===== src/rtl/dp_pkg.sv =====
// Shared types and constants for the datapath decode stage.
// Control bundle layout, class opcodes and prefix state encoding.
package dp_pkg;

    localparam int DP_W = 16;

    localparam logic [2:0] OPC_NONE  = 3'b000;
    localparam logic [2:0] OPC_CMP   = 3'b110;
    localparam logic [2:0] OPC_SHIFT = 3'b111;
    localparam logic [7:0] PCW_OPC   = 8'hCE;

    typedef enum logic {
        EXT_NONE = 1'b0,
        EXT_PEND = 1'b1
    } ext_state_e;

    typedef struct packed {
        logic            op2sel;
        logic            ad1selc;
        logic            wen1;
        logic            pcwrite;
        logic            memldr;
        logic            memstr;
        logic [2:0]      a;
        logic [2:0]      b;
        logic [2:0]      c;
        logic [2:0]      aluopc;
        logic [3:0]      scnt;
        logic [1:0]      shiftopc;
        logic [DP_W-1:0] imms8;
        logic [DP_W-1:0] imms5;
    } dp_ctrl_t;

endpackage


===== src/rtl/dp_decode_core.sv =====
// Combinational instruction decoder for the decode stage.
// Produces the control bundle, fusing a pending EXT payload into immediates.
module dp_decode_core
    import dp_pkg::*;
#(
    parameter int REG_WIDTH = DP_W
) (
    input  logic [REG_WIDTH-1:0] i_ins,
    input  logic                 i_ext_pending,
    input  logic [7:0]           i_ext_payload,
    output dp_ctrl_t             o_ctrl
);

    logic                 w_alu;
    logic                 w_cmp;
    logic                 w_shift;
    logic                 w_memldr;
    logic                 w_memstr;
    logic                 w_pcwrite;
    logic [REG_WIDTH-1:0] w_sp;
    logic [REG_WIDTH-1:0] w_imm8_plain;
    logic [REG_WIDTH-1:0] w_imm5_plain;
    logic [REG_WIDTH-1:0] w_imm8_fused;
    logic [REG_WIDTH-1:0] w_imm5_fused;
    logic [REG_WIDTH-1:0] w_imm8;
    logic [REG_WIDTH-1:0] w_imm5;

    // Instruction class from the opcode field; every flag set in every arm
    always_comb begin
        w_alu   = 1'b0;
        w_cmp   = 1'b0;
        w_shift = 1'b0;
        unique case (i_ins[14:12])
            OPC_NONE: begin
                w_alu   = 1'b0;
                w_cmp   = 1'b0;
                w_shift = 1'b0;
            end
            OPC_CMP: begin
                w_alu   = 1'b0;
                w_cmp   = 1'b1;
                w_shift = 1'b0;
            end
            OPC_SHIFT: begin
                w_alu   = 1'b0;
                w_cmp   = 1'b0;
                w_shift = 1'b1;
            end
            default: begin
                w_alu   = ~i_ins[15];
                w_cmp   = 1'b0;
                w_shift = 1'b0;
            end
        endcase
    end

    assign w_memldr  = (i_ins[15:13] == 3'd4);
    assign w_memstr  = (i_ins[15:13] == 3'd5);
    assign w_pcwrite = (i_ins[15:8] == PCW_OPC);

    // Plain immediates are sign extended; fused ones shift the payload up
    assign w_sp = {{(REG_WIDTH-8){i_ext_payload[7]}}, i_ext_payload};

    assign w_imm8_plain = {{(REG_WIDTH-8){i_ins[7]}}, i_ins[7:0]};
    assign w_imm5_plain = {{(REG_WIDTH-5){i_ins[4]}}, i_ins[4:0]};

    assign w_imm8_fused = (w_sp << 8)
                        | {{(REG_WIDTH-8){1'b0}}, i_ins[7:0]};
    assign w_imm5_fused = (w_sp << 5)
                        | {{(REG_WIDTH-5){1'b0}}, i_ins[4:0]};

    assign w_imm8 = i_ext_pending ? w_imm8_fused : w_imm8_plain;
    assign w_imm5 = i_ext_pending ? w_imm5_fused : w_imm5_plain;

    // Assemble the control bundle
    always_comb begin
        o_ctrl          = '0;
        o_ctrl.op2sel   = ~(w_shift & ~i_ins[15]) & i_ins[8];
        o_ctrl.ad1selc  = ~(w_alu & ~i_ins[15]) | i_ins[8];
        o_ctrl.wen1     = w_memldr | w_pcwrite
                        | (~w_cmp & ~i_ins[15]);
        o_ctrl.pcwrite  = w_pcwrite;
        o_ctrl.memldr   = w_memldr;
        o_ctrl.memstr   = w_memstr;
        o_ctrl.a        = i_ins[11:9];
        o_ctrl.b        = i_ins[7:5];
        o_ctrl.c        = i_ins[4:2];
        o_ctrl.aluopc   = i_ins[14:12];
        o_ctrl.scnt     = i_ins[3:0];
        o_ctrl.shiftopc = {i_ins[8], i_ins[4]};
        o_ctrl.imms8    = DP_W'(w_imm8);
        o_ctrl.imms5    = DP_W'(w_imm5);
    end

endmodule


===== src/rtl/dp_decode_stage.sv =====
// Registered, handshaked decode stage with EXT-prefix fusion.
// Owns the prefix FSM, the payload register and the output register.
module dp_decode_stage
    import dp_pkg::*;
#(
    parameter int          REG_WIDTH = DP_W,
    parameter int          PC_WIDTH  = 16,
    parameter logic [7:0]  EXT_OPC   = 8'hD0
) (
    input  logic                 clk,
    input  logic                 rst_n,
    input  logic                 flush,
    input  logic                 in_valid,
    output logic                 in_ready,
    input  logic [REG_WIDTH-1:0] in_ins,
    input  logic [PC_WIDTH-1:0]  in_pc,
    output logic                 out_valid,
    input  logic                 out_ready,
    output dp_ctrl_t             out_ctrl,
    output logic [PC_WIDTH-1:0]  out_pc,
    output logic                 out_ext_used
);

    ext_state_e            r_state;
    ext_state_e            w_state_nxt;
    logic [7:0]            r_payload;
    logic                  r_out_valid;
    dp_ctrl_t              r_out_ctrl;
    logic [PC_WIDTH-1:0]   r_out_pc;
    logic                  r_out_ext;

    logic                  w_in_ready;
    logic                  w_accept;
    logic                  w_is_ext;
    logic                  w_take_ext;
    logic                  w_take_ins;
    logic                  w_pending;
    dp_ctrl_t              w_ctrl;

    assign w_is_ext = (in_ins[15:8] == EXT_OPC);

    dp_decode_core #(
        .REG_WIDTH (REG_WIDTH)
    ) u_core (
        .i_ins         (in_ins),
        .i_ext_pending (w_pending),
        .i_ext_payload (r_payload),
        .o_ctrl        (w_ctrl)
    );

    // Prefix state register
    always_ff @(posedge clk) begin
        if (!rst_n) begin
            r_state <= EXT_NONE;
        end else begin
            r_state <= w_state_nxt;
        end
    end

    // Prefix next state: flush drops it, accepted words decide the rest
    always_comb begin
        w_state_nxt = r_state;
        if (flush) begin
            w_state_nxt = EXT_NONE;
        end else if (w_take_ext) begin
            w_state_nxt = EXT_PEND;
        end else if (w_take_ins) begin
            w_state_nxt = EXT_NONE;
        end
    end

    // Handshake and transfer qualifiers derived from state and ports
    always_comb begin
        w_pending  = (r_state == EXT_PEND);
        w_in_ready = (~r_out_valid | out_ready) & ~flush;
        w_accept   = in_valid & w_in_ready;
        w_take_ext = w_accept & w_is_ext;
        w_take_ins = w_accept & ~w_is_ext;
    end

    // Prefix payload, held until a consuming word arrives
    always_ff @(posedge clk) begin
        if (!rst_n) begin
            r_payload <= 8'h00;
        end else if (w_take_ext) begin
            r_payload <= in_ins[7:0];
        end
    end

    // Output register; loads only when empty or being drained
    always_ff @(posedge clk) begin
        if (!rst_n) begin
            r_out_valid <= 1'b0;
            r_out_ctrl  <= '0;
            r_out_pc    <= '0;
            r_out_ext   <= 1'b0;
        end else if (flush) begin
            r_out_valid <= 1'b0;
        end else if (w_take_ins) begin
            r_out_valid <= 1'b1;
            r_out_ctrl  <= w_ctrl;
            r_out_pc    <= in_pc;
            r_out_ext   <= w_pending;
        end else if (out_ready) begin
            r_out_valid <= 1'b0;
        end
    end

    assign in_ready     = w_in_ready;
    assign out_valid    = r_out_valid;
    assign out_ctrl     = r_out_ctrl;
    assign out_pc       = r_out_pc;
    assign out_ext_used = r_out_ext;

endmodule


===== config.mk =====
export PLATFORM = ihp-sg13g2
export DESIGN_NAME = dp_decode_stage
export DESIGN_NICKNAME = d
export VERILOG_FILES = /design/src/rtl/dp_pkg.sv /design/src/rtl/dp_decode_core.sv /design/src/rtl/dp_decode_stage.sv
export SDC_FILE = /design/constraint.sdc
export NUM_CORES = 1
export LEC_CHECK = 0
export ABC_AREA = 1
export BUFFER_PORTS_ARGS = -buffer_cell sg13g2_buf_2
export CAP_MARGIN = 20
export CORE_UTILIZATION = 40
export DETAILED_ROUTE_END_ITERATION = 12
export PLACE_DENSITY = 0.68
export SLEW_MARGIN = 10
export SYNTH_ARGS = -nofsm -noshare
export SYNTH_HDL_FRONTEND = slang
export SYNTH_SLANG_ARGS = --single-unit
export TNS_END_PERCENT = 5

===== constraint.sdc =====
create_clock -name clk -period 1.07 [get_ports clk]
set_clock_uncertainty 0.1 [all_clocks]
set_input_delay 0.107 -clock clk [delete_from_list [all_inputs] [get_ports clk]]
set_output_delay 0.107 -clock clk [all_outputs]
set_load 0.005 [all_outputs]

===== ihp-sg13g2_excerpts/config.mk =====
# Excerpt of ihp-sg13g2/config.mk
# A value set with ?= is a default, which the design's own settings replace.
export DONT_USE_CELLS += \
sg13g2_lgcp_1 \
sg13g2_sighold \
sg13g2_slgcp_1 \
sg13g2_dfrbp_2
export MIN_ROUTING_LAYER    ?= Metal2
export MAX_ROUTING_LAYER    ?= Metal5

===== ihp-sg13g2_excerpts/tech.lef =====
# Excerpt of ihp-sg13g2/lef/sg13g2_tech.lef
LAYER Metal1
  TYPE ROUTING ;
  DIRECTION HORIZONTAL ;
  PITCH 0.42 ;
  WIDTH 0.16 ;
END Metal1
LAYER Metal2
  TYPE ROUTING ;
  DIRECTION VERTICAL ;
  PITCH 0.48 ;
  WIDTH 0.20 ;
END Metal2
LAYER Metal3
  TYPE ROUTING ;
  DIRECTION HORIZONTAL ;
  PITCH 0.42 ;
  WIDTH 0.20 ;
END Metal3
LAYER Metal4
  TYPE ROUTING ;
  DIRECTION VERTICAL ;
  PITCH 0.48 ;
  WIDTH 0.20 ;
END Metal4
LAYER Metal5
  TYPE ROUTING ;
  DIRECTION HORIZONTAL ;
  PITCH 0.42 ;
  WIDTH 0.20 ;
END Metal5
# Excerpt of ihp-sg13g2/lef/sg13g2_stdcell.lef
SITE CoreSite
  CLASS CORE ;
  SIZE 0.48 BY 3.78 ;
END CoreSite

===== ihp-sg13g2_excerpts/setRC.tcl =====
# Excerpt of ihp-sg13g2/setRC.tcl
# Resistance in kohm and capacitance in pF, per um of wire. Final timing uses extracted values instead.
set_layer_rc -layer Metal2 -resistance 2.53519E-03 -capacitance 1.69121E-04
set_layer_rc -layer Metal3 -resistance 1.54329E-03 -capacitance 1.82832E-04
set_layer_rc -layer Metal4 -resistance 6.31424E-04 -capacitance 1.66454E-04
set_layer_rc -layer Metal5 -resistance 6.84051E-04 -capacitance 8.57431E-05
set_wire_rc -signal -resistance 2.07259E-03 -capacitance 1.73072E-04
set_wire_rc -clock -resistance 2.48603E-03 -capacitance 1.44812E-04

===== ihp-sg13g2_excerpts/cells.lib =====
/* Parts of the Liberty data used for synthesis and timing (excerpt, values as in the source). It
   holds, for a selection of cell families, the type with the most instances after synthesis of the
   first run. Some cells of the worst setup path after layout of the first run are included. Some of
   that path's arcs have their delay table, in full. Other cells, attributes and tables are omitted.
   */
/* ihp-sg13g2/lib/sg13g2_stdcell_typ_1p20V_25C.lib */
library (sg13g2_stdcell_typ_1p20V_25C) {
  delay_model : table_lookup;
  capacitive_load_unit (1,pf);
  leakage_power_unit : "1pW";
  time_unit : "1ns";
  voltage_unit : "1V";
  input_threshold_pct_fall : 50;
  input_threshold_pct_rise : 50;
  nom_temperature : 25;
  nom_voltage : 1.2;
  output_threshold_pct_fall : 50;
  output_threshold_pct_rise : 50;
  slew_lower_threshold_pct_fall : 20;
  slew_lower_threshold_pct_rise : 20;
  slew_upper_threshold_pct_fall : 80;
  slew_upper_threshold_pct_rise : 80;
  operating_conditions (sg13g2_stdcell_typ_1p20V_25C) {
    process : 1;
    temperature : 25;
    voltage : 1.2;
  }
  lu_table_template (TIMING_DELAY_7x7ds1) {
    variable_1 : input_net_transition;
    variable_2 : total_output_net_capacitance;
  }
  cell (sg13g2_a21oi_1) {
    area : 9.072;
    cell_leakage_power : 114.477;
    pin (Y) {
      direction : "output";
      function : "!((A1*A2)+B1)";
    }
    pin (A1) {
      direction : "input";
      capacitance : 0.00301392;
    }
    pin (A2) {
      direction : "input";
      capacitance : 0.00304949;
    }
    pin (B1) {
      direction : "input";
      capacitance : 0.00287829;
    }
  }
  cell (sg13g2_a21oi_2) {
    area : 14.5152;
    pin (Y) {
      direction : "output";
      function : "!((A1*A2)+B1)";
      timing () {
        related_pin : "A1";
        timing_sense : negative_unate;
        timing_type : combinational;
        cell_rise (TIMING_DELAY_7x7ds1) {
          index_1 ("0.0186, 0.0966, 0.174, 0.3294, 0.6408, 1.263, 2.5074");
          index_2 ("0.001, 0.0468, 0.078, 0.1296, 0.216, 0.36, 0.6");
          values ( \
            "0.0426892, 0.17852, 0.269002, 0.418546, 0.668609, 1.08553, 1.78121", \
            "0.0672979, 0.210893, 0.301835, 0.45173, 0.702437, 1.11971, 1.81559", \
            "0.0802396, 0.238021, 0.330107, 0.480263, 0.7311, 1.14825, 1.84389", \
            "0.0951889, 0.285704, 0.384, 0.537452, 0.789222, 1.20678, 1.90207", \
            "0.110399, 0.361723, 0.476112, 0.64425, 0.905577, 1.32634, 2.02224", \
            "0.124845, 0.46811, 0.612654, 0.813549, 1.10723, 1.55231, 2.25791", \
            "0.1438, 0.608124, 0.804323, 1.06648, 1.4228, 1.93615, 2.69882" \
          );
        }
      }
    }
    pin (A1) {
      direction : "input";
      capacitance : 0.00581304;
    }
    pin (A2) {
      direction : "input";
      capacitance : 0.00608028;
    }
    pin (B1) {
      direction : "input";
      capacitance : 0.00564011;
    }
  }
  cell (sg13g2_buf_1) {
    area : 7.2576;
    cell_leakage_power : 110.317;
    pin (X) {
      direction : "output";
      function : "A";
    }
    pin (A) {
      direction : "input";
      capacitance : 0.00226339;
    }
  }
  cell (sg13g2_dfrbpq_1) {
    area : 48.9888;
    cell_leakage_power : 510.516;
    pin (Q) {
      direction : "output";
      function : "IQ";
    }
    pin (CLK) {
      direction : "input";
      capacitance : 0.00276968;
    }
    pin (D) {
      direction : "input";
      capacitance : 0.00141962;
    }
    pin (RESET_B) {
      direction : "input";
      capacitance : 0.00508666;
    }
    ff (IQ,IQN) {
      clear : "RESET_B'";
      clocked_on : "CLK";
      next_state : "D";
    }
  }
  cell (sg13g2_inv_1) {
    area : 5.4432;
    pin (Y) {
      direction : "output";
      function : "!(A)";
      timing () {
        related_pin : "A";
        timing_sense : negative_unate;
        timing_type : combinational;
        cell_fall (TIMING_DELAY_7x7ds1) {
          index_1 ("0.0186, 0.0966, 0.174, 0.3294, 0.6408, 1.263, 2.5074");
          index_2 ("0.001, 0.0234, 0.039, 0.0648, 0.108, 0.18, 0.3");
          values ( \
            "0.0198838, 0.0721482, 0.106608, 0.163526, 0.258838, 0.417664, 0.68239", \
            "0.0396842, 0.11785, 0.155482, 0.21366, 0.309006, 0.467732, 0.732414", \
            "0.0504068, 0.151895, 0.196172, 0.259858, 0.357974, 0.517016, 0.781368", \
            "0.0639681, 0.20284, 0.259958, 0.33725, 0.447722, 0.613551, 0.87889", \
            "0.0825663, 0.278092, 0.355484, 0.457674, 0.59548, 0.788178, 1.07181", \
            "0.10692, 0.382434, 0.493138, 0.633677, 0.820791, 1.06594, 1.40599", \
            "0.138582, 0.518518, 0.678865, 0.883179, 1.1421, 1.4823, 1.92415" \
          );
        }
      }
    }
    pin (A) {
      direction : "input";
      capacitance : 0.00286745;
    }
  }
  cell (sg13g2_nand2_1) {
    area : 7.2576;
    cell_leakage_power : 81.2456;
    pin (Y) {
      direction : "output";
      function : "!(A*B)";
    }
    pin (A) {
      direction : "input";
      capacitance : 0.00288593;
    }
    pin (B) {
      direction : "input";
      capacitance : 0.00297812;
    }
  }
  cell (sg13g2_nand2b_1) {
    area : 9.072;
    pin (Y) {
      direction : "output";
      function : "!(!A_N*B)";
      timing () {
        related_pin : "A_N";
        timing_sense : positive_unate;
        timing_type : combinational;
        cell_fall (TIMING_DELAY_7x7ds1) {
          index_1 ("0.0186, 0.0966, 0.174, 0.3294, 0.6408, 1.263, 2.5074");
          index_2 ("0.001, 0.0234, 0.039, 0.0648, 0.108, 0.18, 0.3");
          values ( \
            "0.0626503, 0.158686, 0.222765, 0.32854, 0.505194, 0.799829, 1.29049", \
            "0.0948581, 0.191487, 0.25572, 0.361616, 0.538731, 0.83314, 1.32399", \
            "0.11484, 0.211766, 0.276001, 0.381948, 0.558875, 0.853438, 1.34449", \
            "0.142651, 0.240671, 0.305152, 0.411212, 0.588038, 0.882696, 1.37386", \
            "0.179495, 0.280579, 0.34457, 0.450354, 0.627321, 0.922105, 1.41301", \
            "0.224471, 0.333789, 0.397423, 0.502937, 0.67897, 0.973889, 1.46451", \
            "0.27708, 0.403655, 0.467955, 0.573956, 0.750569, 1.04411, 1.53455" \
          );
        }
      }
    }
    pin (A_N) {
      direction : "input";
      capacitance : 0.00224218;
    }
    pin (B) {
      direction : "input";
      capacitance : 0.00302537;
    }
  }
  cell (sg13g2_nor2_1) {
    area : 7.2576;
    cell_leakage_power : 82.9235;
    pin (Y) {
      direction : "output";
      function : "!(A+B)";
    }
    pin (A) {
      direction : "input";
      capacitance : 0.00304068;
    }
    pin (B) {
      direction : "input";
      capacitance : 0.00291906;
    }
  }
}

The excerpt's cells in the synthesized netlist of the first run

Instances and area:

| cell type                     | count | area (sq um) |
|---|---|---|
| nand2_1                       | 66    | 479.0 |
| dfrbpq_1                      | 64    | 3135.3 |
| a21oi_1                       | 43    | 390.1 |
| nor2_1                        | 43    | 312.1 |
| buf_1                         | 25    | 181.4 |
| a21oi_2                       | 10    | 145.2 |
| inv_1                         | 8     | 43.5 |
| nand2b_1                      | 4     | 36.3 |
| types not in the excerpt (14) | 102   | 1208.4 |
| total                         | 365   | 5931.3 |

Slew, load and delay along the final worst setup path of the first run

Loads are pin plus wire capacitance. Wire resistance can move a delay away from a plain table lookup.

Path type: input to register
Arrival at the input port: 0.1070 ns

Arcs:

| cell type     | arc      | edges        | wire delay to the input (ns) | input slew (ns) | load (pF) | arc delay (ns) | arrival at the output (ns) |
|---|---|---|---|---|---|---|---|
| buf_2         | A -> X   | rise -> rise | 0.0000                       | 0.0001          | 0.0081    | 0.0579         | 0.1650 |
| dlygate4sd3_1 | A -> X   | rise -> rise | 0.0001                       | 0.0270          | 0.0048    | 0.3625         | 0.5276 |
| buf_1         | A -> X   | rise -> rise | 0.0000                       | 0.0407          | 0.0250    | 0.1293         | 0.6569 |
| inv_1         | A -> Y   | rise -> fall | 0.0003                       | 0.1081          | 0.0074    | 0.0647         | 0.7219 |
| nor2_1        | B -> Y   | fall -> rise | 0.0000                       | 0.0442          | 0.0104    | 0.1000         | 0.8219 |
| inv_1         | A -> Y   | rise -> fall | 0.0001                       | 0.1031          | 0.0068    | 0.0612         | 0.8832 |
| nor2_1        | B -> Y   | fall -> rise | 0.0001                       | 0.0413          | 0.0042    | 0.0614         | 0.9447 |
| nand2_1       | A -> Y   | rise -> fall | 0.0000                       | 0.0553          | 0.0085    | 0.0752         | 1.0200 |
| nand2b_1      | A_N -> Y | fall -> fall | 0.0001                       | 0.0636          | 0.0089    | 0.1152         | 1.1353 |
| a21oi_2       | A1 -> Y  | fall -> rise | 0.0001                       | 0.0643          | 0.0028    | 0.0626         | 1.1980 |

Data arrival time: 1.1980 ns
Required time: 1.1785 ns
Setup slack: -0.0195 ns

==> reports/metrics.csv, run 1 <==
stage,metric,value,unit
power_and_ir_drop,Max VDD drop,25360,uV
cells_and_area,ant diodes,0,
logic_synthesis,top post-synthesis cells by area,"dfrbpq_1 (53%), nand2_1 (8.1%), a21oi_1 (6.6%)",
detailed_routing,length of routed Metal3 wiring,5059,um
global_routing,largest net degree at the start of global routing,17,
detailed_routing,Final ANT Viol Nets,0,
cells_and_area,post-route insts no fill,613,
floorplanning,initial core utilization,41.68,%
cells_and_area,nets@finish,652,
cells_and_area,synthesis-to-finish area growth,47.48,%
logic_synthesis,share of the synthesized area in the top cell type,52.86,%
timing,Least-Margin Pin Slew,279.5,ps
logic_synthesis,Syn. warnings,1,
worst_setup_path,startpoint types,primary input,
detailed_routing,# DRC,0,
floorplanning,# Taps,0,
global_routing,initial antenna violation count,0,
timing,unrepaired setup endpoints after global routing,true,
run_status,violated checks,"max-fanout violations, negative setup slack",
worst_setup_path,CP max-delay cell,dlygate4sd3_1,
worst_setup_path,Worst EP required,1180,ps
place,GP Congestion,0.5221,
detailed_routing,Routed WL,13320,um
logic_synthesis,synthesized cell area,5931,um2
floorplanning,core area,14230,um2
clock_tree,clk slew on worst S/H paths,30,ps
detailed_routing,routed wire length per instance,21.72,um
global_routing,via count of the first global-routing pass,3240,
clock_tree,CTS max path bufs,2,
floorplanning,die width,156.8,um
timing,setup ws final,-19.50,ps
run,max_cap viols,0,
place,# placed instances,558,
floorplanning,IO Count,112,
logic_synthesis,Synth cell types,22,
worst_setup_path,r2r endpoint,out_ctrl[40],
power_and_ir_drop,Final Power,5.795,mW
worst_setup_path,"critical path, cell by cell",buf_2 -> dlygate4sd3_1 -> buf_1 -> inv_1 -> nor2_1 -> inv_1 -> nor2_1 -> nand2_1 -> nand2b_1 -> a21oi_2,
logic_synthesis,post-synthesis compound-gate area fraction,9.177,%
timing,max-fanout violation count,1,
worst_setup_path,Setup CP Type,in2reg,
clock_tree,CTS tree,built,
floorplanning,Die Y,156.8,um
logic_synthesis,largest family of logic cells by synthesized area,simple AND/OR/NAND/NOR gates,
worst_setup_path,critical path's largest stage delay,360,ps
worst_setup_path,Critical Path End Type,register,
place,post-DP HPWL,9984,um
timing,Slew Limit Fails,0,
clock_tree,CTS sink cnt,64,
logic_synthesis,post-synthesis xor/xnor area fraction,0,%
logic_synthesis,post-synthesis register bit count,64,
logic_synthesis,biggest area consumer among synthesized cells,dfrbpq_1,
place,"worst slack, placed",-45.33,ps
global_routing,total track usage,7.549,%
detailed_routing,Via Count,3007,
logic_synthesis,Syn Inst Count,365,
timing,Slew HR,88.85,%
global_routing,global-route wire length before repair,20940,um
detailed_routing,DR WL Metal4,252,um
min_path,Hold Path Stages,6,
place,Port Buf Inserts,111,
power_and_ir_drop,Cell Pwr Density,662.5,nW/um2
timing,final setup fails,5,
power_and_ir_drop,Lkg Pwr,402.8,nW
floorplanning,die area,24580,um2
cells_and_area,share of cells above drive strength 1,37.52,%
worst_setup_path,R2R Setup Slk,-10,ps
min_path,Hold EP,out_ctrl[50],
worst_setup_path,Worst Path Max Fanout,6,
logic_synthesis,simple-gate share of the synthesized area,27.65,%
timing,Fin. Hold Viols,0,
run_status,outcome,"finished, violations left",
worst_setup_path,Worst R2R Start,out_valid,
timing,Tcrit/Tclk final,101.8,%
timing,fmax,0.9178,GHz
logic_synthesis,register area share after synthesis,52.86,%
detailed_routing,Pre-Repair DR Iteration Count,5,
clock_tree,Worst-Skew Late Latency,330,ps
floorplanning,Core Rows,31,
global_routing,Overflow after GRT,0,
min_path,hold crit path type,in2reg,
worst_setup_path,CP arrival,1200,ps
clock_tree,CTS root buf,buf_4,
logic_synthesis,Mapped Avg Cell Area,16.25,um2
worst_setup_path,R2R depth,9,
detailed_routing,routed vias/inst,4.905,
timing,Final min period,1090,ps
detailed_routing,WL Metal2,8003,um
logic_synthesis,proportion of synthesized area in mux cells,0,%
detailed_routing,number of DRC markers in iteration 0,152,
min_path,hold path start,in_ins[13],
clock_tree,Max H-tree Level,4,
clock_tree,number of buffers created by CTS,17,
## cell usage in the layout (no fill, tap or decap), types with 2 or more instances in the layout
master and instances:
tiehi 64, buf_8 26, nand2b_1 4, nor2_1 33, inv_1 8, nor3_1 22
nor2_2 14, nand2_2 29, nand2_1 58, dlygate4sd3_1 34, a21oi_2 18, buf_2 118
nand3_1 4, nor2b_1 19, a21oi_1 35, dfrbpq_1 63, buf_1 37, buf_4 6
buf_16 2, inv_4 2, nor3_2 13
## worst max-delay path by stage
| stage | cells past startpoint | end | slack, ps | from |
|---|---|---|---|---|
| 5_1_grt | 9 | out_pc[12] | -80 | out_valid |
| 3_3_place_gp | 8 | out_ctrl[28] | -40 | out_valid |
| 2_1_floorplan | 9 | out_pc[1] | 20 | out_valid |
| 4_1_cts | 9 | out_ctrl[27] | 2 | out_valid |
| 3_5_place_dp | 8 | out_pc[2] | -50 | out_valid |
| 6_report | 10 | out_ctrl[52] | -20 | in_ins[14] |
## flip-flops by register name (all words and copies together), names as in the netlist
signal	count
out_ctrl	37
out_ext_used	1
out_pc	16
out_valid	1
r_payload	8
r_state	1
## stage by stage
step           hold slack, ps  cell area (um2)  util, %  setup TNS [ps]
6_report                30.09             8747    61.47          -54.77
2_1_floorplan           109.8             6389        -               0
4_1_cts                 20.43             8482    59.61               0
3_5_place_dp            188.4             7419    52.14           -1196
5_1_grt                 31.07             8747    61.47           -3686
3_3_place_gp            184.2             7419    52.14           -1150
## synth_stat cells
cell type,count
nand2b_1,4
buf_4,1
nand2_2,21
tiehi,1
nor2_1,43
dfrbpq_1,64
nand2_1,66
buf_16,2
nor2b_1,19
nor3_1,33
o21ai_1,1
nor2_2,4
inv_2,1
buf_8,10
inv_1,8
nor3_2,2
a21oi_1,43
nand3_1,4
buf_2,1
a21oi_2,10
inv_4,2
buf_1,25
## per-layer routing
metal / up-vias / GRT usage (%) / part of all wire (%)
Metal1: 1646 / - / -
Metal2: 1314 / 20.49 / 60
Metal3: 47 / 10.79 / 38
Metal4: 0 / 0 / 1.9
Metal5: - / 0 / 0
## kinds of logic after synthesis
group / count (synthesis)
other: 1
AO/OA/AOI/OAI: 54
buffers and inverters: 50
flip-flops: 64
AND/OR/NAND/NOR: 196
## timing repair
item | 4_1_cts | 5_1_grt
resized for setup | 9 | 44
pin swaps | 1 | 33
setup buffers | 3 | 0
endpoints found under the setup margin | 49 | 63
hold buffers | 35 | 0
endpoints found under the hold margin | 47 | 0
gates cloned | 0 | 0
## power breakdown
group	switching, mW	total [mW]	internal [mW]
sequential	0.0409	3.40	3.36
clock	0.640	1.76	1.12
combinational	0.292	0.630	0.338
total	0.973	5.80	4.82
## worst max-delay path, delay by kind of cell
family | cells | cell delay (ps)
AO/OA/AOI/OAI | 1 | 60
buffers and inverters | 5 | 670
AND/OR/NAND/NOR | 4 | 360
## area by class of cell
cell class | count | area (um2)
clock buffers | 17 | 391.9
tie cells | 64 | 464.5
repair buffers | 207 | 2308
inverters | 11 | 72.58
flip-flops and latches | 64 | 3137
multi-input cells | 250 | 2373
fillers | 764 | 5483
Power figures use the tool's default switching activity.
==> run 2: changes to the inputs <==
CELL_PAD_IN_SITES_DETAIL_PLACEMENT = 0   (was default)
CELL_PAD_IN_SITES_GLOBAL_PLACEMENT = 1   (was default)
CORE_UTILIZATION = 36   (was 40)
PLACE_DENSITY = default   (was 0.68)
PLACE_DENSITY_LB_ADDON = 0.1   (was default)
clock period = 0.9 ns   (was 1.07 ns; I/O delays follow)
==> run 2 against run 1 <==
The flow finishes with violations (negative hold slack, max-fanout violations, negative setup slack). Cell area is 0.81% higher. Critical path depth fell by 1. Via count down 3.1%. Critical endpoint is now out_ctrl[35].
==> reports/metrics.csv, run 2 (synthesis gave the netlist of run 1 again) <==
stage,metric,value,unit,change
run_status,outcome,"finished, violations left",,
run_status,violated checks,"negative hold slack, max-fanout violations, negative setup slack",,
timing,Fin. Hold Viols,2,,+2
detailed_routing,number of DRC markers in iteration 0,123,,-19%
timing,Slew HR,89.00,%,+0.15 points
detailed_routing,Via Count,2915,,-3.1%
detailed_routing,Pre-Repair DR Iteration Count,4,,-1
floorplanning,Die Y,163.4,um,+4.2%
floorplanning,Core Rows,33,,+6.5%
cells_and_area,synthesis-to-finish area growth,48.67,%,
timing,unrepaired setup endpoints after global routing,true,,
clock_tree,number of buffers created by CTS,17,,unchanged
run,max_cap viols,0,,unchanged
clock_tree,cts hold-fix bufs,34,,-2.9%
power_and_ir_drop,Final Power,6.917,mW,+19%
timing,max-fanout violation count,1,,unchanged
place,GP Congestion,0.5138,,-1.6%
power_and_ir_drop,Cell Pwr Density,784.5,nW/um2,+18%
worst_setup_path,Worst Path Max Fanout,8,,+2
cells_and_area,post-route insts no fill,619,,+0.98%
detailed_routing,Final ANT Viol Nets,0,,unchanged
timing,Tcrit/Tclk final,117.4,%,
floorplanning,# Taps,0,,unchanged
timing,Slew Limit Fails,0,,unchanged
power_and_ir_drop,Max VDD drop,9766,uV,-61%
worst_setup_path,Setup CP Type,reg2reg,,
worst_setup_path,Critical Path End Type,register,,
cells_and_area,share of cells above drive strength 1,35.22,%,-2.3 points
worst_setup_path,"critical path, cell by cell",inv_2 -> nor2_2 -> nor2_2 -> nand2_2 -> nor2_2 -> buf_4 -> buf_1 -> nand2_1 -> a21oi_1,,
clock_tree,CTS root buf,buf_4,,
detailed_routing,Routed WL,13060,um,-1.9%
clock_tree,Worst-Skew Late Latency,330,ps,about the same
worst_setup_path,CP max-delay cell,dfrbpq_2,,
place,post-DP HPWL,10170,um,+1.8%
timing,fmax,0.9467,GHz,
min_path,Hold Path Stages,5,,-1
detailed_routing,routed wire length per instance,21.10,um,-2.9%
cells_and_area,most frequent cells in the layout,"buf_2 (117), tiehi (64), dfrbpq_1 (62)",,
worst_setup_path,R2R Setup Slk,-160,ps,-150 ps
min_path,hold crit path type,in2reg,,
worst_setup_path,"Buf+Inv Stages, Crit Path",3,,-2
timing,setup_tns,-7440,ps,-7385 ps
timing,worst hold slack,-77.77,ps,-107.9 ps
place,"worst slack, placed",-231.4,ps,-186.1 ps
worst_setup_path,startpoint types,register,,
place,Area after DPL,7610,um2,+2.6%
global_routing,total track usage,6.869,%,-0.68 points
cells_and_area,ant diodes,0,,unchanged
detailed_routing,# DRC,0,,unchanged
timing,final setup fails,65,,+60
clock_tree,CTS tree,built,,
worst_setup_path,critical path's largest stage delay,190,ps,-170 ps
floorplanning,die width,163.4,um,+4.2%
worst_setup_path,CP arrival,1160,ps,-40 ps
cells_and_area,Finished Core Util,55.37,%,-6.1 points
global_routing,global-route wire length before repair,20430,um,-2.4%
cells_and_area,FILL cells,933,,+22%
timing,setup ws final,-156.3,ps,-136.8 ps
worst_setup_path,stages on the worst setup path,9,,-1
place,Port Buf Inserts,111,,unchanged
cells_and_area,nets@finish,658,,+0.92%
global_routing,largest net degree at the start of global routing,17,,unchanged
detailed_routing,routed vias/inst,4.709,,-4.0%
floorplanning,IO Count,112,,unchanged
floorplanning,core area,15930,um2,+12%
place,# placed instances,565,,+1.3%
global_routing,initial antenna violation count,0,,unchanged
cells_and_area,Largest register FFs,37,,unchanged
worst_setup_path,Worst EP required,1000,ps,-180 ps
power_and_ir_drop,Lkg Pwr,501.2,nW,+24%
floorplanning,die area,26680,um2,+8.6%
timing,Final min period,1056,ps,
cells_and_area,fin area,8818,um2,+0.81%
cells_and_area,"commonest non-fill, non-tap cell in the layout",buf_2,,
clock_tree,Max H-tree Level,4,,unchanged
clock_tree,CTS max path bufs,2,,unchanged
global_routing,via count of the first global-routing pass,3195,,-1.4%
worst_setup_path,"CP delay by family, top",simple AND/OR/NAND/NOR gates,,
global_routing,Overflow after GRT,0,,unchanged
timing,Least-Margin Pin Slew,275.8,ps,-3.662 ps
clock_tree,clk slew on worst S/H paths,30,ps,about the same
worst_setup_path,Most Frequent Cell on Critical Path,nor2_2,,
clock_tree,CTS sink cnt,64,,unchanged
worst_setup_path,R2R depth,9,,unchanged
floorplanning,initial core utilization,37.24,%,-4.4 points
## run 2: cell count changes in the layout (fill, tap and decap cells not counted), moves of 2 or more
cell / before / now
nor2_1: 33 / 42
buf_1: 37 / 40
a21oi_2: 18 / 14
nor2b_2: 0 / 2
nor2_2: 14 / 5
nor3_2: 13 / 6
nor2b_1: 19 / 17
nor3_1: 22 / 29
buf_16: 2 / 5
a21oi_1: 35 / 39
buf_4: 6 / 8
## run 2: timing repair
item                                    4_1_cts  5_1_grt
resized for setup                            20       13
setup buffers                                 1        2
endpoints found under the setup margin       65       73
hold endpoints to repair                     52        2
pin swaps                                     4        4
## run 2: worst paths after layout
kind	end	start
worst min-delay path	r_state	in_valid
worst max register to register	out_ctrl[35]	out_valid
worst max-delay path	out_ctrl[35]	out_valid
worst min register to register	out_pc[1]	out_pc[1]
## run 2: worst min-delay path: stages
cell	delay, ps
buf_2	60
inv_1	40
nor3_2	40
nor2_1	50
nor3_1	40
## run 2: final cells by class
type / instances / area, um2 / area share [%]
Clock buffer: 17 / 391.9 / 4.444
Multi-Input combinational cell: 250 / 2279 / 25.84
Inverter: 11 / 72.58 / 0.8230
Timing Repair Buffer: 213 / 2471 / 28.02
Sequential cell: 64 / 3139 / 35.60
Tie cell: 64 / 464.5 / 5.267
## run 2: per-layer routing
layer   GRT usage (%)  wire [um]  vias up  part of all wire, %
Metal1              -          -     1657                    -
Metal2          17.98       7560     1227                   58
Metal3          10.34       5375       31                   41
Metal4              0        125        0                 0.96
Metal5              0          0        -                    0
## run 2: where the power goes
group          internal [mW]  switching [mW]
logic                  0.424           0.334
registers               4.00          0.0433
clock network           1.34           0.783
total                   5.76            1.16
==> run 3: changes to the inputs <==
CORE_MARGIN = 20   (was default)
==> run 3 against run 2 <==
The run ends with max-fanout violations, negative setup slack unresolved. Fmax down 1.1%. Sequential power hardly changed. Hold slack better by 89 ps. Cell area increased by 4.6%. Die area up 6.2%. Wire length grew 3.8%. Largest cell class unchanged. Largest power group unchanged. Highest routed layer unchanged.
==> reports/metrics.csv, run 3 (synthesis gave the netlist of run 1 again) <==
stage,metric,value,unit,change
worst_setup_path,"CP delay by family, top",simple AND/OR/NAND/NOR gates,,
worst_setup_path,CP max-delay cell,dfrbpq_1,,
global_routing,via count of the first global-routing pass,3257,,+1.9%
worst_setup_path,R2R Setup Slk,-170,ps,about the same
worst_setup_path,startpoint types,register,,
timing,fmax,0.9366,GHz,-1.1%
detailed_routing,Final ANT Viol Nets,0,,unchanged
clock_tree,CTS max path bufs,2,,unchanged
detailed_routing,Routed WL,13560,um,+3.8%
power_and_ir_drop,Final Power,7.017,mW,+1.4%
clock_tree,clk slew on worst S/H paths,30,ps,about the same
detailed_routing,# DRC,0,,unchanged
worst_setup_path,Worst R2R Start,out_valid,,
clock_tree,CTS root buf,buf_4,,
timing,Slew Limit Fails,0,,unchanged
cells_and_area,Finished Core Util,57.71,%,+2.3 points
worst_setup_path,r2r endpoint,out_ctrl[52],,
worst_setup_path,Worst EP required,1000,ps,about the same
place,"worst slack, placed",-240.9,ps,-9.513 ps
floorplanning,Core Rows,33,,unchanged
min_path,Hold EP,out_ctrl[50],,
min_path,hold path start,in_ins[13],,
worst_setup_path,Most Frequent Cell on Critical Path,nor2_2,,
detailed_routing,number of DRC markers in iteration 0,118,,-4.1%
cells_and_area,ant diodes,0,,unchanged
run_status,outcome,"finished, violations left",,
min_path,hold crit path type,in2reg,,
global_routing,initial antenna violation count,0,,unchanged
clock_tree,number of buffers created by CTS,17,,unchanged
power_and_ir_drop,Max VDD drop,8660,uV,-11%
detailed_routing,routed vias/inst,4.713,,about the same
min_path,Hold Path Stages,6,,+1
clock_tree,CTS sink cnt,64,,unchanged
place,GP Congestion,0.5274,,+2.6%
timing,Final min period,1068,ps,+11.37 ps
clock_tree,Worst-Skew Late Latency,330,ps,about the same
cells_and_area,share of cells above drive strength 1,43.98,%,+8.8 points
cells_and_area,Largest register FFs,37,,unchanged
cells_and_area,nets@finish,662,,+0.61%
run,max_cap viols,0,,unchanged
timing,setup ws final,-167.7,ps,-11.37 ps
timing,Tcrit/Tclk final,118.6,%,+1.3 points
floorplanning,core area,15990,um2,+0.38%
worst_setup_path,Critical Path End Type,register,,
cells_and_area,most frequent cells in the layout,"buf_2 (121), tiehi (64), dfrbpq_1 (62)",,
worst_setup_path,Worst Path Max Fanout,8,,unchanged
global_routing,global-route wire length before repair,21070,um,+3.2%
timing,Slew HR,88.53,%,-0.47 points
worst_setup_path,R2R depth,10,,+1
global_routing,Overflow after GRT,0,,unchanged
global_routing,largest net degree at the start of global routing,17,,unchanged
global_routing,total track usage,6.642,%,-0.23 points
power_and_ir_drop,Cell Pwr Density,760.5,nW/um2,-3.1%
floorplanning,die area,28340,um2,+6.2%
timing,max-fanout violation count,1,,unchanged
detailed_routing,Pre-Repair DR Iteration Count,4,,unchanged
worst_setup_path,"critical path, cell by cell",inv_2 -> nor2_2 -> nor2_2 -> nand2_2 -> nor2_2 -> buf_2 -> buf_8 -> buf_16 -> nand2b_1 -> a21oi_2,,
cells_and_area,Sequential Area,3139,um2,unchanged
worst_setup_path,CP arrival,1170,ps,about the same
clock_tree,CTS tree,built,,
timing,final setup fails,65,,unchanged
cells_and_area,synthesis-to-finish area growth,55.55,%,
clock_tree,Max H-tree Level,4,,unchanged
floorplanning,die width,168.4,um,+3.1%
run_status,violated checks,"max-fanout violations, negative setup slack",,
worst_setup_path,Setup CP Type,reg2reg,,
detailed_routing,routed wire length per instance,21.76,um,+3.1%
floorplanning,# Taps,0,,unchanged
timing,Least-Margin Pin Slew,287.6,ps,+11.81 ps
place,post-DP HPWL,10500,um,+3.3%
place,Port Buf Inserts,111,,unchanged
cells_and_area,multi-input logic area,2486,um2,+9.1%
timing,unrepaired setup endpoints after global routing,true,,
cells_and_area,"commonest non-fill, non-tap cell in the layout",buf_2,,
worst_setup_path,critical path's largest stage delay,180,ps,about the same
cells_and_area,FILL cells,912,,-2.3%
power_and_ir_drop,Lkg Pwr,488.8,nW,-2.5%
timing,Fin. Hold Viols,0,,-2
floorplanning,Die Y,168.4,um,+3.1%
detailed_routing,Via Count,2936,,+0.72%
timing,setup_tns,-8797,ps,-1356 ps
worst_setup_path,"Buf+Inv Stages, Crit Path",4,,+1
floorplanning,IO Count,112,,unchanged
floorplanning,initial core utilization,37.10,%,-0.14 points
-- run 3: layout make-up --
type / count / area share, %
Multi-Input combinational cell: 250 / 26.94
Timing Repair Buffer: 217 / 28.97
Clock buffer: 17 / 4.248
Sequential cell: 64 / 34.02
Tie cell: 64 / 5.034
Inverter: 11 / 0.7866
-- run 3: stage by stage --
stage               hold WS (ps)  area (um2)  instances
finish                     11.55        9226        623
global route               19.69        9226        623
CTS                       -56.23        8852        617
detailed placement         170.2        7573        561
global placement           166.3        7573        561
floorplan                  92.80        6389        428
-- run 3: power by group --
group	switching, mW	total [mW]	internal (mW)
clock network	0.801	2.14	1.34
logic	0.358	0.835	0.477
registers	0.0478	4.04	4.00
total	1.21	7.02	5.81
-- run 3: timing repair --
item,CTS,global route
setup buffers,5,6
cloned,0,0
endpoints found under the hold margin,52,0
endpoints found under the setup margin,65,74
pin swaps,51,23
gates resized for setup,38,57
hold buffers,34,0
-- run 3: tightest hold or removal path: stages --
cell and delay [ps]:
buf_2 80, inv_4 30, buf_1 70, nor3_1 50, nand2_2 40, a21oi_2 40
-- run 3: how the worst max path moves through the flow --
stage / start / endpoint / slack (ps) / cells after the start
floorplan: out_valid / out_pc[1] / -150 / 9
global placement: out_valid / out_pc[4] / -210 / 9
detailed placement: out_valid / out_pc[6] / -240 / 9
CTS: out_valid / out_ctrl[52] / -210 / 9
global route: out_valid / out_ctrl[52] / -230 / 10
finish: out_valid / out_ctrl[52] / -170 / 10
-- run 3: metal layers --
| layer | track usage [%] | routed length (um) | share of wire, % | vias to the layer above |
|---|---|---|---|---|
| Metal5 | 0 | 0 | 0 | - |
| Metal2 | 17.48 | 7806 | 58 | 1236 |
| Metal3 | 9.996 | 5564 | 41 | 32 |
| Metal4 | 0 | 186 | 1.4 | 0 |
| Metal1 | - | - | - | 1668 |
